===== config.mk =====
export PLATFORM = ihp-sg13g2
export DESIGN_NAME = ab_input_register_block
export DESIGN_NICKNAME = d
export VERILOG_FILES = /design/src/rtl/dsp_cfg_pkg.sv /design/src/rtl/operand_pipe.sv /design/src/rtl/ab_input_register_block.sv
export SDC_FILE = /design/constraint.sdc
export NUM_CORES = 1
export LEC_CHECK = 0
export BUFFER_PORTS_ARGS = -buffer_cell sg13g2_buf_1
export CORE_MARGIN = 20
export CORE_UTILIZATION = 60
export CTS_BUF_LIST = sg13g2_buf_8
export CTS_CLUSTER_SIZE = 8
export DETAILED_ROUTE_END_ITERATION = 8
export GPL_TIMING_DRIVEN = 0
export PLACE_DENSITY = 0.95
export SYNTH_ARGS = -nofsm -noshare
export SYNTH_HDL_FRONTEND = slang
export SYNTH_SLANG_ARGS = --single-unit
export TNS_END_PERCENT = 5

===== constraint.sdc =====
create_clock -name clk -period 1.7 [get_ports clk]
set_clock_uncertainty 0.1 [all_clocks]
set_input_delay 0.17 -clock clk [delete_from_list [all_inputs] [get_ports clk]]
set_output_delay 0.17 -clock clk [all_outputs]
set_load 0.05 [all_outputs]

===== src/rtl/dsp_cfg_pkg.sv =====
// Shared configuration definitions for the DSP slice input register stage.
// Holds the register-depth encodings, the serial chain length and the
// layout of the A/B configuration chain.
package dsp_cfg_pkg;

    // Length of the A/B input stage configuration chain.
    localparam int unsigned AB_CFG_BITS = 10;

    // Register-depth encodings for AREG/BREG. The fourth code is an alias of
    // depth two so that every 2-bit value has a defined meaning.
    typedef enum logic [1:0] {
        RegDepth0      = 2'd0,
        RegDepth1      = 2'd1,
        RegDepth2      = 2'd2,
        RegDepth2Alias = 2'd3
    } reg_depth_e;

    // Chain layout, LSB first. configuration_input enters at a_input and
    // configuration_output is taken from is_rstinmode_inverted.
    typedef struct packed {
        logic       is_rstinmode_inverted;  // bit 9
        logic       is_rstb_inverted;       // bit 8
        logic       is_rsta_inverted;       // bit 7
        logic       inmodereg;              // bit 6
        logic [1:0] breg;                   // bits 5:4
        logic [1:0] areg;                   // bits 3:2
        logic       b_input;                // bit 1
        logic       a_input;                // bit 0
    } ab_cfg_t;

    // True when the depth code selects the two-register path (2 or its alias).
    function automatic logic depth_uses_stage1(input logic [1:0] depth);
        return (depth == RegDepth2) || (depth == RegDepth2Alias);
    endfunction

    // True when the depth code bypasses both registers.
    function automatic logic depth_is_comb(input logic [1:0] depth);
        return depth == RegDepth0;
    endfunction

endpackage


===== src/rtl/operand_pipe.sv =====
// Two-register operand pipeline with programmable depth (0, 1 or 2).
// Provides the stage-1 and stage-2 taps used for the pre-adder operand
// select and the cascade output.
module operand_pipe
    import dsp_cfg_pkg::*;
#(
    parameter int unsigned WIDTH = 30
) (
    input  logic             clk,
    input  logic             rst_n,
    input  logic [WIDTH-1:0] din,
    input  logic [1:0]       depth,
    input  logic             ce1,
    input  logic             ce2,
    input  logic             sync_rst,
    output logic [WIDTH-1:0] stage1_path,
    output logic [WIDTH-1:0] stage2_path
);

    logic [WIDTH-1:0] reg1_q, reg1_d;
    logic [WIDTH-1:0] reg2_q, reg2_d;
    logic             two_deep;
    logic             comb_only;

    assign two_deep  = depth_uses_stage1(depth);
    assign comb_only = depth_is_comb(depth);

    // Next-state for both registers: sync reset beats the clock enable.
    always_comb begin
        reg1_d = reg1_q;
        reg2_d = reg2_q;
        if (sync_rst) begin
            reg1_d = '0;
            reg2_d = '0;
        end else begin
            if (ce1) begin
                reg1_d = din;
            end
            if (ce2) begin
                // In single-register mode the second register samples the input directly.
                reg2_d = two_deep ? reg1_q : din;
            end
        end
    end

    // Pipeline state, cleared asynchronously by rst_n.
    always_ff @(posedge clk or negedge rst_n) begin
        if (!rst_n) begin
            reg1_q <= '0;
            reg2_q <= '0;
        end else begin
            reg1_q <= reg1_d;
            reg2_q <= reg2_d;
        end
    end

    // Depth taps: stage 2 feeds the cascade, stage 1 is one register earlier.
    always_comb begin
        stage2_path = comb_only ? din : reg2_q;
        stage1_path = two_deep ? reg1_q : stage2_path;
    end

endmodule


===== src/rtl/ab_input_register_block.sv =====
// A/B operand input register stage of the DSP slice. Selects direct or
// cascade operands, runs the A and B pipelines and the INMODE register, and
// holds its static configuration in a serial shift chain.
module ab_input_register_block
    import dsp_cfg_pkg::*;
#(
    parameter bit input_freezed = 1'b0
) (
    input  logic        clk,
    input  logic        rst_n,
    input  logic [29:0] A,
    input  logic [29:0] ACIN,
    input  logic [17:0] B,
    input  logic [17:0] BCIN,
    input  logic        CEA1,
    input  logic        CEA2,
    input  logic        CEB1,
    input  logic        CEB2,
    input  logic        RSTA,
    input  logic        RSTB,
    input  logic [4:0]  INMODE,
    input  logic        CEINMODE,
    input  logic        RSTINMODE,
    output logic [26:0] A2A1,
    output logic [17:0] B2B1,
    output logic [29:0] ACOUT,
    output logic [17:0] BCOUT,
    output logic [4:0]  INMODE_OUT,
    input  logic        configuration_input,
    input  logic        configuration_enable,
    output logic        configuration_output
);

    // Configuration chain
    ab_cfg_t cfg_q, cfg_d;

    // Shift one bit per clock while enabled; otherwise hold.
    always_comb begin
        cfg_d = cfg_q;
        if (configuration_enable) begin
            cfg_d = ab_cfg_t'({cfg_q[AB_CFG_BITS-2:0], configuration_input});
        end
    end

    // Configuration storage, cleared by rst_n so a partial shift restarts from zero.
    always_ff @(posedge clk or negedge rst_n) begin
        if (!rst_n) begin
            cfg_q <= '0;
        end else begin
            cfg_q <= cfg_d;
        end
    end

    assign configuration_output = cfg_q.is_rstinmode_inverted;

    // Effective configuration
    logic [1:0] areg_eff;
    logic [1:0] breg_eff;
    logic       inmodereg_eff;

    // Freezing forces the fully registered paths regardless of the chain.
    always_comb begin
        if (input_freezed) begin
            areg_eff      = RegDepth2;
            breg_eff      = RegDepth2;
            inmodereg_eff = 1'b1;
        end else begin
            areg_eff      = cfg_q.areg;
            breg_eff      = cfg_q.breg;
            inmodereg_eff = cfg_q.inmodereg;
        end
    end

    // Input select and reset polarity
    logic [29:0] a_sel;
    logic [17:0] b_sel;
    logic        rsta_x;
    logic        rstb_x;
    logic        rstinmode_x;

    // Operand source and effective synchronous resets.
    always_comb begin
        a_sel       = cfg_q.a_input ? ACIN : A;
        b_sel       = cfg_q.b_input ? BCIN : B;
        rsta_x      = RSTA ^ cfg_q.is_rsta_inverted;
        rstb_x      = RSTB ^ cfg_q.is_rstb_inverted;
        rstinmode_x = RSTINMODE ^ cfg_q.is_rstinmode_inverted;
    end

    // Operand pipelines
    logic [29:0] a1_path;
    logic [29:0] a2_path;
    logic [17:0] b1_path;
    logic [17:0] b2_path;

    operand_pipe #(
        .WIDTH (30)
    ) u_a_pipe (
        .clk         (clk),
        .rst_n       (rst_n),
        .din         (a_sel),
        .depth       (areg_eff),
        .ce1         (CEA1),
        .ce2         (CEA2),
        .sync_rst    (rsta_x),
        .stage1_path (a1_path),
        .stage2_path (a2_path)
    );

    operand_pipe #(
        .WIDTH (18)
    ) u_b_pipe (
        .clk         (clk),
        .rst_n       (rst_n),
        .din         (b_sel),
        .depth       (breg_eff),
        .ce1         (CEB1),
        .ce2         (CEB2),
        .sync_rst    (rstb_x),
        .stage1_path (b1_path),
        .stage2_path (b2_path)
    );

    // INMODE register
    logic [4:0] inmode_q, inmode_d;

    // INMODE next state: sync reset beats the clock enable.
    always_comb begin
        inmode_d = inmode_q;
        if (rstinmode_x) begin
            inmode_d = '0;
        end else if (CEINMODE) begin
            inmode_d = INMODE;
        end
    end

    // INMODE storage.
    always_ff @(posedge clk or negedge rst_n) begin
        if (!rst_n) begin
            inmode_q <= '0;
        end else begin
            inmode_q <= inmode_d;
        end
    end

    // Outputs
    // Operand selection towards the pre-adder and the cascade outputs.
    always_comb begin
        INMODE_OUT = inmodereg_eff ? inmode_q : INMODE;
        A2A1       = INMODE_OUT[0] ? a1_path[26:0] : a2_path[26:0];
        B2B1       = INMODE_OUT[4] ? b1_path : b2_path;
        ACOUT      = a2_path;
        BCOUT      = b2_path;
    end

    // The top three stage-1 A bits never reach the pre-adder.
    logic unused_a1_msbs;
    assign unused_a1_msbs = ^a1_path[29:27];

endmodule


==> out/results.tsv, run 1 <==
stage	metric	value	unit
status	status	finished, violations left	
status	violations	fanout limit	
layout	syn_to_final_growth	22.3	%
worst_setup_path	start_kind	flop	
yosys	synth.net_count	796	
yosys	netlist_area	12700	um2
place	gp_congestion	0.581	
yosys	synth_common_cells	196 x mux2_1, 111 x dfrbpq_1, 101 x a21oi_1, 97 x nor2_1, 96 x nor2b_1	
job	cap_violations	0	
detailed_routing	drtPass1Iterations	4	
sta	fin_crit	1640	ps
clock_tree	clk_pin_slew_worst_paths	30	ps
layout	diodes	0	
global_route	globalRouteTotalUtil	12.0	%
yosys	yosysUniqueCellTypes	16	
worst_setup_path	crit_arrival	1370	ps
place	place_hpwl	24400	um
detailed_routing	wire_per_inst	32.2	um
sta	min_period_over_period	96.7	%
global_route	grt_pass1_vias	6197	
detailed_routing	viasPerCell	6.32	
die	die_h	185	um
pwr	p_per_area	724	nW/um2
worst_setup_path	crit_path_end_kind	output port	
hold_path	min_path_type	primary input to flop	
clock_tree	cts_tree	done	
detailed_routing	first_iter_violations	486	
global_route	antenna_found_initial	0	
yosys	synthCells	683	
pwr	power.total	11.2	mW
clock_tree	cts_made_buffers	17	
clock_tree	cts_buffer_depth	2	
sta	tightest_slew	268	ps
sta	grt_setup_unrepaired	yes	
die	die_w	185	um
pwr	leakage	430	nW
layout	final_nets	1092	
worst_setup_path	ff2ff_path_depth	7	
clock_tree	insertion_delay	230	ps
yosys	syn_area_per_cell	18.6	um2
hold_path	holdCritStartpoint	INMODE[3]	
clock_tree	h-tree-depth	4	
die	die_area	34400	um2
worst_setup_path	ff2ff_setup_slack	420	ps
worst_setup_path	timing.rr.start	cfg_q[0]$_DFFE_PN0P_	
worst_setup_path	r2r-end	u_a_pipe.reg2_q[1]$_DFFE_PN0P_	
detailed_routing	via_count	6184	
die	ios	212	
global_route	grt_max_degree	17	
yosys	yosysMostFrequentCell	mux2_1	
clock_tree	clock-sinks	111	
die	coreArea	20300	um2
sta	drv_fanout	1	
yosys	synthTopCellsByArea	dfrbpq_1 43%, mux2_1 28%, a21oi_1 7.2%, nor2b_1 6.9%, nor2_1 5.6%	
layout	drive_gt1_share	11.5	%
place	port_buffers	205	
clock_tree	root_buffer	buf_8	
hold_path	whs_path_depth	3	
worst_setup_path	worstSetupPathType	flop to output port	
global_route	grt_pass1_wl	46300	um
clock_tree	postCtsHoldBufs	0	
yosys	synthFlopType	dfrbpq_1	
die	initial_core_util	62.5	%
detailed_routing	wirelength	31400	um
yosys	yosysTopAreaCellShare	42.9	%
layout	fillCellCount	792	
yosys	synth_top_area_cell	dfrbpq_1	
detailed_routing	ant_nets	0	
worst_setup_path	crit_fanout	8	
die	nWellTaps	0	
sta	timing.final.max_slew_violations	0	
sta	hold_viol	0	
yosys	synth_seq_cells	111	
yosys	ys_warn_count	1	
worst_setup_path	cp.required	1430	ps
sta	finalSetupViolations	0	
sta	timing.hold.ws	25.0	ps
detailed_routing	drc	0	
sta	fmax	608	MHz
hold_path	min_to	inmode_q[3]$_DFFE_PN0P_	
yosys	ys_seq_area_share	42.9	%
die	placementRows	37	
sta	max_slew_margin	89.3	%
global_route	grt-ovfl-total	0	
pwr	peakVddDrop	0.00796	V
## metrics by stage
stage               instance area (um2)  setup slack (ps)  util [%]  setup TNS [ps]  std cells
floorplan                         12700               352         -               0        683
global placement                  14200             -1390      69.9         -152610        888
detailed placement                14700              -345      72.4           -7070        959
CTS                               15300           0.00788      75.5               0        977
global route                      15500             -4.06      76.5           -8.55        978
finish                            15500              56.5      76.5               0        978
## how the worst max path moves through the flow
| stage | from | endpoint | slack [ps] |
|---|---|---|---|
| 6_report | cfg_q[0]$_DFFE_PN0P_ | A2A1[23] | 60 |
| 5_1_grt | inmodereg_eff$_DFFE_PN0P_ | A2A1[12] | -4 |
| 4_1_cts | areg_eff[1]$_DFFE_PN0P_ | A2A1[21] | 0.008 |
| 3_5_place_dp | inmodereg_eff$_DFFE_PN0P_ | A2A1[19] | -340 |
| 3_3_place_gp | rst_n | u_a_pipe.reg2_q[3]$_DFFE_PN0P_ | -1390 |
| 2_1_floorplan | cfg_q[0]$_DFFE_PN0P_ | A2A1[10] | 350 |
## kinds of logic after synthesis
kind of cell,count (synthesis),synth area share [%]
and+or+nand+nor,206,13.3
muxes,204,29.3
DFF,111,42.9
AOI/OAI and AO/OA,101,7.23
buffers and inverters,58,6.91
xor gates and xnor gates,3,0.343
## routing by layer
layer / track usage [%] / vias up / wire, um
Metal5: 0 / - / 56
Metal4: 0.608 / 5 / 1470
Metal3: 18.1 / 227 / 13800
Metal2: 30.8 / 2929 / 16200
Metal1: - / 3023 / -
## critical path, cell delays in order (launching register included)
cell and delay, ps:
dfrbpq_1 220, buf_16 100, buf_16 70, buf_2 130
mux2_2 230, mux2_1 140, mux2_1 130, buf_4 110
## final cells by class
cell class,count,area (um2),area share (%)
Sequential cell,111,5440,35.1
Clock buffer,17,401,2.59
Multi-Input combinational cell,514,6380,41.1
Buffer,58,876,5.65
Clock inverter,1,5.44,0.0351
Timing Repair Buffer,277,2410,15.5
## cell usage in the layout, fill, tap and decap left out
cell type / instances
inv_1: 1
nor2b_1: 96
buf_16: 8
nand2_1: 5
nor2_1: 96
mux2_2: 14
buf_1: 260
a21oi_1: 101
nand2b_1: 5
dfrbpq_1: 109
nand2_2: 2
buf_4: 38
mux2_1: 190
buf_8: 32
buf_2: 14
xor2_1: 3
nor2_2: 2
dfrbpq_2: 2
## repair_timing
action,CTS,global route
endpoints found under the setup margin,69,42
pin swaps,0,1
setup buffers,0,1
gates resized for setup,69,40
## flip-flops by register name (all words and copies together), names as in the netlist
signal,count
u_a_pipe.reg2_q,30
areg_eff,2
u_a_pipe.reg1_q,30
u_b_pipe.reg1_q,18
u_b_pipe.reg2_q,18
inmodereg_eff,1
inmode_q,5
breg_eff,2
configuration_output,1
cfg_q,4
## power breakdown
part           switching [mW]  internal, mW
clock                   0.614         0.732
combinational            2.98          2.22
sequential              0.275          4.40
Power figures use the tool's default switching activity.
==> run 2: changes to the inputs <==
Settings changed: SYNTH_HIERARCHICAL set to 1.
==> out/results.tsv, run 2 <==
stage	metric	value	unit	change
status	status	finished, violations left		
status	violations	fanout limit		
layout	drive_gt1_share	16.9	%	+5.4 points
die	die_w	194	um	+4.9%
clock_tree	clock-sinks	111		unchanged
pwr	p_per_area	733	nW/um2	+1.2%
worst_setup_path	path_delay_family	multiplexers		
place	gp_congestion	0.583		+0.24%
worst_setup_path	cp_slowest_cell	mux2_2		
hold_path	min_path_type	primary input to flop		
clock_tree	cts_buffer_depth	2		unchanged
global_route	grt_pass1_wl	54200	um	+17%
hold_path	whs_path_depth	3		unchanged
sta	tns	0	ps	unchanged
clock_tree	root_buffer	buf_8		
global_route	antenna_found_initial	0		unchanged
die	die_area	37800	um2	+9.9%
sta	max_slew_margin	88.3	%	-0.99 points
die	nWellTaps	0		unchanged
clock_tree	h-tree-depth	4		unchanged
sta	drv_fanout	1		unchanged
yosys	netlist_area	14300	um2	+13%
worst_setup_path	startpoint	cfg_q[1]$_DFFE_PN0P_		
sta	setup_ws	5.02	ps	-51.4 ps
detailed_routing	drtPass1Iterations	5		+1
sta	finalSetupViolations	0		unchanged
worst_setup_path	path_depth	8		+1
worst_setup_path	worstSetupPathType	flop to output port		
place	placed_cells	1179		+23%
clock_tree	insertion_delay	240	ps	about the same
detailed_routing	drc	0		unchanged
sta	hold_viol	0		unchanged
yosys	ys_warn_count	5		+4
sta	tightest_slew	293	ps	+24.8 ps
worst_setup_path	cp.required	1430	ps	about the same
die	placementRows	40		+8.1%
die	initial_core_util	61.4	%	-1.2 points
clock_tree	cts_made_buffers	17		unchanged
layout	stdcell_count	1216		+24%
detailed_routing	first_iter_violations	620		+28%
sta	fmax	590	MHz	-3.0%
sta	min_period_over_period	99.7	%	+3.0 points
die	die_h	194	um	+4.9%
clock_tree	clk_pin_slew_worst_paths	30	ps	about the same
detailed_routing	wire_per_inst	31.2	um	-2.8%
sta	grt_setup_unrepaired	yes		
detailed_routing	metal4WireLength	2840	um	+93%
layout	diodes	0		unchanged
detailed_routing	wirelength	38000	um	+21%
place	post_dp_cell_area	16400	um2	+12%
pwr	peakVddDrop	0.00909	V	+14%
layout	final_cell_mix	259 x buf_1, 115 x mux2_1, 107 x dfrbpq_1, 101 x nand2_1, 101 x nand2b_1		
worst_setup_path	timing.rr.start	cfg_q[0]$_DFFE_PN0P_		
worst_setup_path	crit_path_end_kind	output port		
job	cap_violations	0		unchanged
detailed_routing	via_count	7993		+29%
detailed_routing	wl_metal2	19900	um	+23%
hold_path	holdCritStartpoint	INMODE[2]		
yosys	synth.net_count	998		+25%
clock_tree	postCtsHoldBufs	0		unchanged
sta	fin_crit	1690	ps	+51.4 ps
layout	final_common_cell	buf_1		
detailed_routing	viasPerCell	6.57		+4.0%
sta	timing.final.max_slew_violations	0		unchanged
worst_setup_path	cp_slowest_stage_delay	200	ps	-30 ps
yosys	synthCells	885		+30%
layout	final_nets	1330		+22%
place	place_hpwl	29200	um	+20%
die	ios	212		unchanged
worst_setup_path	start_kind	flop		
global_route	grt_max_degree	17		unchanged
detailed_routing	wl_metal3	15200	um	+11%
global_route	grt-ovfl-total	0		unchanged
global_route	grt_pass1_vias	7611		+23%
layout	fillCellCount	923		+17%
pwr	leakage	504	nW	+17%
worst_setup_path	path_buf_inv	3		-1
worst_setup_path	cp_cell_sequence	buf_4, buf_8, mux2_2, nor2b_1, a21oi_1, o21ai_1, mux2_2, buf_8		
yosys	syn_area_per_cell	16.2	um2	-13%
place	preCtsSetupSlack	-372	ps	-26.9 ps
clock_tree	cts_tree	done		
global_route	globalRouteTotalUtil	12.7	%	+0.67 points
worst_setup_path	crit_arrival	1420	ps	+50 ps
worst_setup_path	ff2ff_path_depth	15		+8
layout	syn_to_final_growth	24.6	%	
layout	fin_area	17800	um2	+15%
worst_setup_path	crit_fanout	8		unchanged
die	coreArea	23300	um2	+15%
place	port_buffers	205		unchanged
layout	top_regs	u_a_pipe/reg1_q: 30 flops, u_a_pipe/reg2_q: 30 flops		
detailed_routing	ant_nets	0		unchanged
pwr	power.total	13.1	mW	+16%
-- run 2: changes by cell type in the layout (fill, tap and decap cells not counted), moves of 5 or more --
cell | before | now
and3_1 | 0 | 48
o21ai_1 | 0 | 45
buf_2 | 14 | 45
nand2b_1 | 5 | 101
nor2b_2 | 0 | 5
a21oi_1 | 101 | 95
nor2_1 | 96 | 48
nor2b_1 | 96 | 40
buf_8 | 32 | 54
mux2_1 | 190 | 115
nand2_1 | 5 | 101
nor3_1 | 0 | 48
mux2_2 | 14 | 41
-- run 2: power by group --
| group | total [mW] | switching (mW) | internal, mW |
|---|---|---|---|
| clock | 1.35 | 0.616 | 0.731 |
| combinational | 6.83 | 3.91 | 2.93 |
| sequential | 4.87 | 0.348 | 4.53 |
-- run 2: cell type report --
class,count,area (um2),area share (%)
timing repair buffer,317,3100,17.4
clock inverter,1,5.44,0.0306
clock buffer,17,401,2.25
multi-input combinational,695,7750,43.5
buffer,75,1110,6.23
sequential,111,5450,30.6
-- run 2: worst min-delay path: cells and delay by family --
family,cells,cell delay [ps]
AND/OR/NAND/NOR,1,30
AO/OA/AOI/OAI,1,50
buffers and inverters,1,60
-- run 2: timing repair --
action,4_1_cts,5_1_grt
setup buffers,3,20
gates resized for setup,138,72
pin swaps,1,6
endpoints found under the setup margin,94,54
gates cloned,0,0
-- run 2: metrics by stage --
stage | utilization (%) | hold slack (ps)
4_1_cts | 74.6 | 6.48
3_5_place_dp | 70.5 | 196
2_1_floorplan | - | 167
5_1_grt | 76.5 | 13.8
3_3_place_gp | 67.8 | 192
6_report | 76.5 | 18.5
-- run 2: per-layer routing --
layer	track usage, %	vias to the layer above	part of all wire (%)
Metal1	-	3782	-
Metal2	34.1	3761	52
Metal3	17.9	448	40
Metal4	0.561	2	7.5
Metal5	0	-	0.050
-- run 2: worst paths after layout --
| path | slack [ps] | endpoint |
|---|---|---|
| min in group asynchronous | 290 | u_b_pipe/reg2_q[17]$_DFFE_PN0P_ |
| min | 20 | inmode_q[2]$_DFFE_PN0P_ |
| max reg2reg | 30 | u_a_pipe/reg2_q[11]$_DFFE_PN0P_ |
| max | 5 | B2B1[16] |
| min reg2reg | 210 | u_b_pipe/reg1_q[13]$_DFFE_PN0P_ |
| max in group asynchronous | 620 | u_b_pipe/reg2_q[11]$_DFFE_PN0P_ |
